File: config.mk
export PLATFORM = asap7
export DESIGN_NAME = data_cache_flat
export DESIGN_NICKNAME = d
export VERILOG_FILES = /design/src/rtl/data_cache_pkg.sv /design/src/rtl/data_cache_if.sv /design/src/rtl/data_cache_controller_fsm.sv /design/src/rtl/data_cache.sv /design/src/flat_wrapper.sv
export SDC_FILE = /design/constraint.sdc
export NUM_CORES = 2
export LEC_CHECK = 0
export BUFFER_PORTS_ARGS = -buffer_cell BUFx2_ASAP7_75t_R
export CAP_MARGIN = 20
export CORE_ASPECT_RATIO = 1.1
export CORE_MARGIN = 2
export CORE_UTILIZATION = 49
export CORNER = TC
export DETAILED_ROUTE_END_ITERATION = 12
export GPL_ROUTABILITY_DRIVEN = 0
export HOLD_SLACK_MARGIN = 6.0
export PLACE_DENSITY = 0.73
export SYNTH_ARGS = -nofsm -noshare
export SYNTH_HDL_FRONTEND = slang
export SYNTH_SLANG_ARGS = --single-unit
File: constraint.sdc
# times in ps, capacitances in fF
create_clock -name CLK -period 745 [get_ports CLK]
set_input_delay 149 -clock CLK [delete_from_list [all_inputs] [get_ports CLK]]
set_output_delay 149 -clock CLK [all_outputs]
set_load 2 [all_outputs]
File: src/rtl/data_cache_pkg.sv
// data_cache_pkg
// Shared definitions for the direct-mapped data cache: geometry, address
// field widths, controller state encoding and a small word-select helper.
// Ports: none (package).
package data_cache_pkg;

    localparam int SETS       = 8;
    localparam int TAG_W      = 25;
    localparam int INDEX_W    = 3;
    localparam int OFFSET_W   = 2;
    localparam int WORD_W     = 32;
    localparam int BLOCK_W    = 128;
    localparam int BLK_ADDR_W = TAG_W + INDEX_W;

    typedef enum logic [1:0] {
        IDLE      = 2'd0,
        WRITEBACK = 2'd1,
        ALLOCATE  = 2'd2,
        UPDATE    = 2'd3
    } cache_state_t;

    // Bit position of the selected 32-bit word inside a 128-bit block.
    function automatic logic [6:0] word_lsb(input logic [OFFSET_W-1:0] offset);
        return {offset, 5'b0};
    endfunction

endpackage

File: src/rtl/data_cache_if.sv
// data_cache_if
// Bundles the CPU-side request bus and the main-memory block bus of the cache.
// Modports:
//   slave  - the cache: takes CPU requests and memory responses, drives
//            READDATA/BUSYWAIT and the memory block requests.
//   master - the environment (CPU pipeline plus main memory).
interface data_cache_if;
    import data_cache_pkg::*;

    logic                  MEMREAD;
    logic                  MEMWRITE;
    logic [31:0]           ADDRESS;
    logic [WORD_W-1:0]     WRITEDATA;
    logic [WORD_W-1:0]     READDATA;
    logic                  BUSYWAIT;
    logic                  MEM_READ;
    logic                  MEM_WRITE;
    logic [BLK_ADDR_W-1:0] MEM_ADDRESS;
    logic [BLOCK_W-1:0]    MEM_WRITEDATA;
    logic [BLOCK_W-1:0]    MEM_READDATA;
    logic                  MEM_BUSYWAIT;

    modport slave (
        input  MEMREAD, MEMWRITE, ADDRESS, WRITEDATA, MEM_READDATA, MEM_BUSYWAIT,
        output READDATA, BUSYWAIT, MEM_READ, MEM_WRITE, MEM_ADDRESS, MEM_WRITEDATA
    );

    modport master (
        output MEMREAD, MEMWRITE, ADDRESS, WRITEDATA, MEM_READDATA, MEM_BUSYWAIT,
        input  READDATA, BUSYWAIT, MEM_READ, MEM_WRITE, MEM_ADDRESS, MEM_WRITEDATA
    );

endinterface

File: src/rtl/data_cache_controller_fsm.sv
// cache_controller_fsm
// Miss-handling controller of the data cache.
// Ports:
//   clk, rst_n    - clock, asynchronous active-low reset
//   hit           - current request hits in the cache
//   dirty         - indexed set is valid and dirty (victim needs writeback)
//   request       - CPU load or store pending
//   mem_busywait  - main memory still busy with the current transfer
//   state         - current controller state
//   busywait      - stall to the CPU
//   mem_read      - block fetch request to memory
//   mem_write     - block writeback request to memory
module cache_controller_fsm
    import data_cache_pkg::*;
(
    input  logic         clk,
    input  logic         rst_n,
    input  logic         hit,
    input  logic         dirty,
    input  logic         request,
    input  logic         mem_busywait,
    output cache_state_t state,
    output logic         busywait,
    output logic         mem_read,
    output logic         mem_write
);

    cache_state_t state_q;
    logic         busy_q;
    logic         mem_read_q;
    logic         mem_write_q;

    // Memory request strobes are set on entry to their state so that they are
    // flop outputs; busy_q covers every non-IDLE state.
    always_ff @(posedge clk or negedge rst_n) begin
        if (!rst_n) begin
            state_q     <= IDLE;
            busy_q      <= 1'b0;
            mem_read_q  <= 1'b0;
            mem_write_q <= 1'b0;
        end else begin
            case (state_q)
                IDLE: begin
                    if (request && !hit) begin
                        busy_q <= 1'b1;
                        if (dirty) begin
                            state_q     <= WRITEBACK;
                            mem_write_q <= 1'b1;
                        end else begin
                            state_q    <= ALLOCATE;
                            mem_read_q <= 1'b1;
                        end
                    end
                end
                WRITEBACK: begin
                    if (!mem_busywait) begin
                        state_q     <= ALLOCATE;
                        mem_write_q <= 1'b0;
                        mem_read_q  <= 1'b1;
                    end
                end
                ALLOCATE: begin
                    if (!mem_busywait) begin
                        state_q    <= UPDATE;
                        mem_read_q <= 1'b0;
                    end
                end
                UPDATE: begin
                    state_q <= IDLE;
                    busy_q  <= 1'b0;
                end
                default: begin
                    state_q     <= IDLE;
                    busy_q      <= 1'b0;
                    mem_read_q  <= 1'b0;
                    mem_write_q <= 1'b0;
                end
            endcase
        end
    end

    // A miss must stall the CPU in the same cycle it is presented, so the IDLE
    // miss term is combinational; it is gated by reset so the stall is low
    // while reset is held.
    assign busywait  = busy_q | (rst_n & (state_q == IDLE) & request & ~hit);
    assign state     = state_q;
    assign mem_read  = mem_read_q;
    assign mem_write = mem_write_q;

endmodule

File: src/rtl/data_cache.sv
// data_cache
// Direct-mapped, write-back, write-allocate data cache: 8 sets of 16-byte
// blocks, word access only. Hits complete with no stall; misses are handled
// by cache_controller_fsm (optional writeback, then block fetch, then fill).
// Ports:
//   CLK    - clock
//   RESET  - asynchronous active-low reset
//   bus    - data_cache_if.slave: CPU request bus and main-memory block bus
module data_cache
    import data_cache_pkg::*;
(
    input  logic         CLK,
    input  logic         RESET,
    data_cache_if.slave  bus
);

    logic [INDEX_W-1:0]    idx;
    logic [TAG_W-1:0]      req_tag;
    logic [OFFSET_W-1:0]   offset;
    logic                  request;
    logic                  hit;
    logic                  victim_dirty;
    cache_state_t          state;

    logic [SETS-1:0]       valid_q, valid_d;
    logic [SETS-1:0]       dirty_q, dirty_d;
    logic [TAG_W-1:0]      tag_q  [SETS];
    logic [TAG_W-1:0]      tag_d  [SETS];
    logic [BLOCK_W-1:0]    data_q [SETS];
    logic [BLOCK_W-1:0]    data_d [SETS];
    logic [BLK_ADDR_W-1:0] miss_addr_q, miss_addr_d;
    logic [INDEX_W-1:0]    miss_idx;
    logic [TAG_W-1:0]      miss_tag;
    logic                  unused_addr_bits;

    assign idx              = bus.ADDRESS[6:4];
    assign req_tag          = bus.ADDRESS[31:7];
    assign offset           = bus.ADDRESS[3:2];
    assign unused_addr_bits = ^bus.ADDRESS[1:0];
    assign request          = bus.MEMREAD | bus.MEMWRITE;
    assign hit              = valid_q[idx] && (tag_q[idx] == req_tag);
    assign victim_dirty     = valid_q[idx] & dirty_q[idx];
    assign miss_idx         = miss_addr_q[INDEX_W-1:0];
    assign miss_tag         = miss_addr_q[BLK_ADDR_W-1:INDEX_W];

    cache_controller_fsm u_fsm (
        .clk          (CLK),
        .rst_n        (RESET),
        .hit          (hit),
        .dirty        (victim_dirty),
        .request      (request),
        .mem_busywait (bus.MEM_BUSYWAIT),
        .state        (state),
        .busywait     (bus.BUSYWAIT),
        .mem_read     (bus.MEM_READ),
        .mem_write    (bus.MEM_WRITE)
    );

    assign bus.READDATA = data_q[idx][word_lsb(offset) +: WORD_W];

    // The block address is captured while IDLE so a fill started by a miss
    // lands in the right set even if the CPU withdraws or changes its request.
    always_comb begin
        valid_d     = valid_q;
        dirty_d     = dirty_q;
        tag_d       = tag_q;
        data_d      = data_q;
        miss_addr_d = miss_addr_q;
        case (state)
            IDLE: begin
                miss_addr_d = bus.ADDRESS[31:4];
                if (bus.MEMWRITE && hit) begin
                    data_d[idx][word_lsb(offset) +: WORD_W] = bus.WRITEDATA;
                    dirty_d[idx] = 1'b1;
                end
            end
            UPDATE: begin
                data_d[miss_idx]  = bus.MEM_READDATA;
                tag_d[miss_idx]   = miss_tag;
                valid_d[miss_idx] = 1'b1;
                dirty_d[miss_idx] = 1'b0;
            end
            default: ;
        endcase
    end

    // Memory-side address/data are only meaningful during a transfer and are
    // held at zero otherwise (including under reset, since state is IDLE).
    always_comb begin
        bus.MEM_ADDRESS   = '0;
        bus.MEM_WRITEDATA = '0;
        case (state)
            WRITEBACK: begin
                bus.MEM_ADDRESS   = {tag_q[miss_idx], miss_idx};
                bus.MEM_WRITEDATA = data_q[miss_idx];
            end
            ALLOCATE: bus.MEM_ADDRESS = miss_addr_q;
            default: ;
        endcase
    end

    always_ff @(posedge CLK or negedge RESET) begin
        if (!RESET) begin
            valid_q     <= '0;
            dirty_q     <= '0;
            miss_addr_q <= '0;
        end else begin
            valid_q     <= valid_d;
            dirty_q     <= dirty_d;
            miss_addr_q <= miss_addr_d;
        end
    end

    // Tag and data arrays carry no reset; valid bits qualify them.
    always_ff @(posedge CLK) begin
        tag_q  <= tag_d;
        data_q <= data_d;
    end

endmodule

File: src/flat_wrapper.sv
// flat-port wrapper written by rule: the top's interface ports become plain ports
module data_cache_flat import data_cache_pkg::*;
  (CLK, RESET, bus_MEMREAD, bus_MEMWRITE, bus_ADDRESS, bus_WRITEDATA, bus_MEM_READDATA, bus_MEM_BUSYWAIT, bus_READDATA, bus_BUSYWAIT, bus_MEM_READ, bus_MEM_WRITE, bus_MEM_ADDRESS, bus_MEM_WRITEDATA);
  data_cache_if bus_i ();
  input  logic CLK;
  input  logic RESET;
  input wire logic [$bits(bus_i.MEMREAD)-1:0] bus_MEMREAD;
  input wire logic [$bits(bus_i.MEMWRITE)-1:0] bus_MEMWRITE;
  input wire logic [$bits(bus_i.ADDRESS)-1:0] bus_ADDRESS;
  input wire logic [$bits(bus_i.WRITEDATA)-1:0] bus_WRITEDATA;
  input wire logic [$bits(bus_i.MEM_READDATA)-1:0] bus_MEM_READDATA;
  input wire logic [$bits(bus_i.MEM_BUSYWAIT)-1:0] bus_MEM_BUSYWAIT;
  output wire logic [$bits(bus_i.READDATA)-1:0] bus_READDATA;
  output wire logic [$bits(bus_i.BUSYWAIT)-1:0] bus_BUSYWAIT;
  output wire logic [$bits(bus_i.MEM_READ)-1:0] bus_MEM_READ;
  output wire logic [$bits(bus_i.MEM_WRITE)-1:0] bus_MEM_WRITE;
  output wire logic [$bits(bus_i.MEM_ADDRESS)-1:0] bus_MEM_ADDRESS;
  output wire logic [$bits(bus_i.MEM_WRITEDATA)-1:0] bus_MEM_WRITEDATA;
  assign bus_i.MEMREAD = bus_MEMREAD;
  assign bus_i.MEMWRITE = bus_MEMWRITE;
  assign bus_i.ADDRESS = bus_ADDRESS;
  assign bus_i.WRITEDATA = bus_WRITEDATA;
  assign bus_i.MEM_READDATA = bus_MEM_READDATA;
  assign bus_i.MEM_BUSYWAIT = bus_MEM_BUSYWAIT;
  assign bus_READDATA = bus_i.READDATA;
  assign bus_BUSYWAIT = bus_i.BUSYWAIT;
  assign bus_MEM_READ = bus_i.MEM_READ;
  assign bus_MEM_WRITE = bus_i.MEM_WRITE;
  assign bus_MEM_ADDRESS = bus_i.MEM_ADDRESS;
  assign bus_MEM_WRITEDATA = bus_i.MEM_WRITEDATA;
  data_cache u_core (.CLK(CLK), .RESET(RESET), .bus(bus_i));
endmodule
Word level (Yosys, flattened, before mapping)
Index checks and enable logic that the tools add are counted.

Register bits after elaboration: 1273. Input port bits: 197.

$add $sub $neg: 1. Magnitude comparators: 8. Equal/unequal tests: 10. Shift-type cells: 3. Mux-type cells: 50. Bitwise operators: 13. Reductions and logical operators: 17.

Operator list (count): 1024-bit bitwise mux (2); 1024-bit case mux with 2 select lines (1); 1024-bit two-way mux (1); 128-bit two-way mux (7); 128-bit binary-select mux with 3-bit select (2); 128-bit demux with 3-bit select (2); 200-bit bitwise mux (1); 25-bit binary-select mux with 3-bit select (2); 32-bit by 9-bit variable shift with 128-bit output (first input constant) (1); 128-bit by 8-bit variable part select with 32-bit output (1); 32-bit by 9-bit variable part select with 128-bit output (1); 25-bit two-way mux (5); 25-bit demux with 3-bit select (1); 28-bit case mux with 2 select lines (1); 25-bit == test (1); 8-bit OR (2); 8-bit case mux with 2 select lines (1); 1-bit two-way mux (11); 2-bit inequality test (second input constant) (5); 7-bit negator with 9-bit output (1); 8-bit bitwise AND (1); 4-bit greater-or-equal comparator (second input constant) (2); 3-bit by 4-bit less-than comparator with 1-bit output (second input constant) (2); 4-bit by 1-bit less-than comparator with 1-bit output (second input constant) (2); other kinds (25) (46).

Depth between registers and ports, before layout
Depth in word-level cells: 10. Mapped depth: 15. Depth with buffers taken out: 9.

By module
A second synthesis with hierarchy kept.

Cell total of the unflattened synthesis: 8056. Area, all modules: 1046.596 µm².

Modules (own cells, without submodules): data_cache (instances 1, cells each 8021, area an instance 1041.610 µm²); cache_controller_fsm (instances 1, cells each 35, area an instance 4.986 µm²).

Worst setup path before layout
No wires, ideal clock.

Path kind: input-to-output. Start: input bus_ADDRESS[4]. End: output bus_BUSYWAIT. Data arrival time: 503.4 ps. Setup slack: 92.6 ps. Cell stages on the path: 13. Buffers on the path: 4. Path through: BUFx6f > INVx2 > BUFx3 > BUFx4f > NAND2x1 > OA211x2 > OR4x1 > XNOR2x2 > AND5x1 > AND2x2 > BUFx2 > AOI21x1 > AO21x1.

Longest elaborated chain between the ends: 9. Elaborated cells between the ends (all ways): 11.

Ends and longest elaborated chain: start: declaration (line flat_wrapper.sv:9) `input wire logic [$bits(bus_i.ADDRESS)-1:0] bus_ADDRESS;`; 3-bit inverter with 4-bit output (implied by the code) (line data_cache.sv:41) `assign hit = valid_q[idx] && (tag_q[idx] == req_tag);`; 25-bit binary-select mux with 3-bit select (line data_cache.sv:41); 25-bit two-way mux (implied by the code) (2 in series) (line data_cache.sv:41); 25-bit == test (line data_cache.sv:41); 1-bit logical AND (*) (line data_cache.sv:41); 1-bit inverter (*) (line data_cache_controller_fsm.sv:85) `assign busywait = busy_q | (rst_n & (state_q == IDLE) & request & ~hit);`; 1-bit bitwise AND (*) (line data_cache_controller_fsm.sv:85); 1-bit OR (*) (line data_cache_controller_fsm.sv:85); end: declaration (line flat_wrapper.sv:14) `output wire logic [$bits(bus_i.BUSYWAIT)-1:0] bus_BUSYWAIT;`.

Mark *: on every way between the ends. The rest lies on a longest branch, timed or not. The select of a mux whose other input is x is not followed.

Final worst setup path
Start: input bus_ADDRESS[4]. End: output bus_READDATA[1].

Longest elaborated chain between the ends: 5.

Ends and longest elaborated chain: 3-bit inverter with 4-bit output (implied by the code) (line data_cache.sv:59) `assign bus.READDATA = data_q[idx][word_lsb(offset) +: WORD_W];`; 128-bit binary-select mux with 3-bit select (line data_cache.sv:59); 128-bit two-way mux (implied by the code) (2 in series) (line data_cache.sv:59); 128-bit by 8-bit variable part select with 32-bit output (line data_cache.sv:59); end: declaration (line flat_wrapper.sv:13) `output wire logic [$bits(bus_i.READDATA)-1:0] bus_READDATA;`.

No other way between the ends. The select of a mux whose other input is x is not followed.

==> metrics.md <==
| Metric | Value |
|---|---|
| Status | finished with violations |
| Failing checks | negative setup slack |
| Via count | about 110k |
| Startpoint Class | input port |
| GR Util All Layers | around 20% |
| Setup ws final | -22.5 ps |
| Area Growth Syn to Fin | 3.90% |
| Core area | 2270 um^2 |
| # fillers | 10977 |
| Via/cell ratio | 11.7 |
| Minimum clock period | roughly 770 ps |
| Max-cap violations | 0 |
| Final max-slew violation count | 0 |
| N_diodes | 0 |
| Final hold violation count | 0 |
| Critical Path, Cell by Cell | BUFx6f -> BUFx10 -> NAND2x2 -> BUFx24 -> OA22x2 -> AND5x1 -> NOR2x1 -> AO21x1 -> BUFx2 |
| DRT Pass-1 Iters | 6 |
| Initial DRC count | between 4000 and 5000 |
| Power share of the combinational group | 42.0% |
| Main synth FF type | DFFHQNx1 |
| Yosys reg bits | between 1000 and 1500 |
| Total CTS buffers | between 70 and 80 |
| Unique cell type count in the Yosys netlist | 46 |
| RSZ-0062 raised after global routing | false |
| Routed length on M2 | 11400 um |
| PortBufs | 385 |
| Ys async rst share | under 10% |
| H-tree levels | 3 |
| Nets | around 9000 |
| Post-Syn Area | 1120 um^2 |
| Setup bufs post-CTS | 0 |
| Largest net degree at the start of global routing | 130 |
| Switch Pwr | ~4.1 mW |
| Pleak | 1050 nW |
| Post-synth top area cell | DFFHQNx1 |
| Setup violators final | 17 |
| Crit-path max FO | between 70 and 80 |
| First-pass GRT wire length | between 60000 and 70000 um |
| Maximum clock frequency | between 1 and 1.5 GHz |
| Slowest CP cell | AND5x1 |
| Ranking of synthesized cells by area | DFFHQNx1, AO32x1, AO221x1, OAI22x1, BUFx2 |
| Area share of the largest cell type after synthesis | between 30% and 40% |
| Cell-internal power | 7.13 mW |
| Reg area | 375 um^2 |
| # IOs | a little under 400 |
| Sequential share of power | between 40% and 50% |
| Initial cell density of the core | approximately half |
| Clk sinks | ~1300 |
| Die width | a little under 50 um |
| Routed WL | 47800 um |
| CP max stage delay | 63 ps |
| Root Driver | BUFx16f |
| M3 wire length | 20600 um |
| M4 WL | about 11000 um |
| Area of the multi-input gates | ~620 um^2 |
| Hold WC Path Type | input port to asynchronous set/reset pin |
| Post-detail-place hpwl | 28500 um |
| Ratio of final minimum period to clock period | 103% |
| Num rows | ~190 |
| Relative slew slack | ~2.6% |
| Worst Setup End Kind | output port |
| Post-synthesis instance total | about 9000 |
| Pwr/cell area | about 9600 nW/um^2 |
| Area of the die | roughly 2700 um^2 |
| WL/cell | approximately 5.2 um |
| Worst ir drop on vdd | 5.56 mV |
| Total grt overflow | 0 |
| Fin Setup TNS | -152 ps |
| Kind of critical path | input port to output port |
| # DRC | 0 |
| Clock power share | 17.7% |
| Worst slew pin tran | between 300 and 400 ps |
| Worst clock skew | ~16 ps |
| CTS clk-pin slew, worst paths | roughly 18 ps |
| Layout cell share with drive strength beyond 1 | a little over a quarter |
| Clock Tree Buf Depth | 3 |
| Critical Path RT | slightly below 600 ps |
| Sw Share | 36.4% |
| Worst Path Arrival | between 600 and 700 ps |
| Antenna Violating Nets Remaining | 0 |
| Yosys Warn Count | 1 |
| Die Ht | 54.2 um |
| Sequential share of the synthesized area | approximately a third |
| Hold WS | approximately 54 ps |
| Insertion delay to the later sink of the worst-skew pair | roughly 110 ps |
| TritonCTS clock tree | done |
| Syn Area/Cell | between 0.1 and 0.15 um^2 |
| Vias in the first global route | just under 90000 |
## registers in the layout (all words and copies together) (netlist names)
name	flops
u_core.tag_q	200
u_core.u_fsm.busy_q	1
u_core.data_q	1024
u_core.miss_addr_q	28
u_core.u_fsm.state	2
u_core.u_fsm.mem_write	1
u_core.dirty_q	8
u_core.valid_q	8
u_core.u_fsm.mem_read	1
## cell usage after synthesis, types with 59 or more instances
cell	number
INVx1	1003
OR3x1	433
AND3x1	551
OA21x2	643
DFFHQNx1	1224
BUFx2	1004
AO32x1	726
OR5x1	83
AO21x1	381
OA211x2	61
AOI21x1	186
BUFx3	65
AO221x1	551
NOR2x1	200
AO22x1	120
OA22x2	192
OR4x1	59
AND2x2	452
NAND2x1	130
AO21x2	90
OAI22x1	505
## path summary, 6_finish.rpt
kind,from,endpoint,slack [ps],cells after the start
max reg2reg,u_core.miss_addr_q[0],u_core.data_q[817],138,8
max,bus_ADDRESS[4],bus_READDATA[1],-23,9
min,RESET,u_core.miss_addr_q[25],54,1
min in group CLK,u_core.tag_q[5],u_core.tag_q[5],56,1
min reg2reg,u_core.tag_q[5],u_core.tag_q[5],56,1
max in group asynchronous,RESET,u_core.miss_addr_q[17],564,2
## per-layer routing
layer	vias to the layer above	track usage, %	share of wire (%)
M1	33019	-	-
M2	55542	38.6	24
M3	16071	37.2	43
M4	3008	13.0	24
M5	242	9.63	8.3
M6	44	0.216	0.50
M7	-	0.489	0.30
## worst max-delay path: cells and delay by family
| kind | cells | cell delay, ps |
|---|---|---|
| compound gates | 2 | 77 |
| simple gates | 3 | 154 |
| buf+inv | 4 | 127 |
## cell families after synthesis
kind of cell | share of synthesized area [%]
AND/OR/NAND/NOR | 16.5
flip-flops | 33.5
XOR/XNOR | 0.243
other | 0.00390
AO/OA/AOI/OAI | 38.6
buffers and inverters | 11.2
## power groups by stage
stage	Combinational, mW	Sequential [mW]	Clock [mW]
6_report	4.71	4.52	1.98
3_5_place_dp	4.55	4.57	0
5_1_grt	4.79	4.56	2.01
3_3_place_gp	4.51	4.56	0
2_1_floorplan	3.88	4.41	0
4_1_cts	4.58	4.50	1.95
## through the flow
stage / area, um^2 / utilization [%] / worst slack (ps) / instances / total power, mW
after CTS: 1160 / 51.2 / 8.29 / 9248 / 11.0
after detailed placement: 1120 / 49.4 / 9.59 / 9115 / 9.13
after global routing: 1160 / 51.2 / 9.79 / 9248 / 11.4
after global placement: 1120 / 49.4 / 12.9 / 9115 / 9.07
after floorplan: 1120 / - / 92.6 / 9007 / 8.29
final: 1160 / 51.2 / -22.5 / 9248 / 11.2
## area by class of cell
type,instances,area share [%]
clock inverter,17,0.170
timing repair buffer,729,5.83
multi-input combinational,5597,53.3
sequential,1273,32.2
inverter,1004,3.78
tap,463,1.16
tie,49,0.184
clock buffer,116,3.38
## placed cells by master (no fill, tap or decap), types with 22 or more instances in the layout
cell type       n
BUFx2         399
OR4x1          59
OR3x1         432
OA211x2        61
NAND2x1       129
OR5x1          83
AND5x1         38
TIEHIx1        49
OAI22x1       505
BUFx6f        119
BUFx10         25
AO32x1        726
AO221x1       551
DFFHQNx1     1224
DFFASRHQNx1    49
AOI21x1       186
NOR2x1        200
OA222x2        22
OA21x2        643
AND2x2        452
BUFx3         207
BUFx24         77
AO21x2         90
INVx1        1002
AO21x1        381
AND3x1        551
AND4x1         54
AO22x1        120
OA22x2        192
## repair_timing
action / in CTS / in global routing
hold buffers: 0 / 0
endpoints found under the hold margin: 0 / 0
setup endpoints to repair: 0 / 13
resized for setup: 0 / 2
Note: power is estimated with default switching activity, not from simulation.
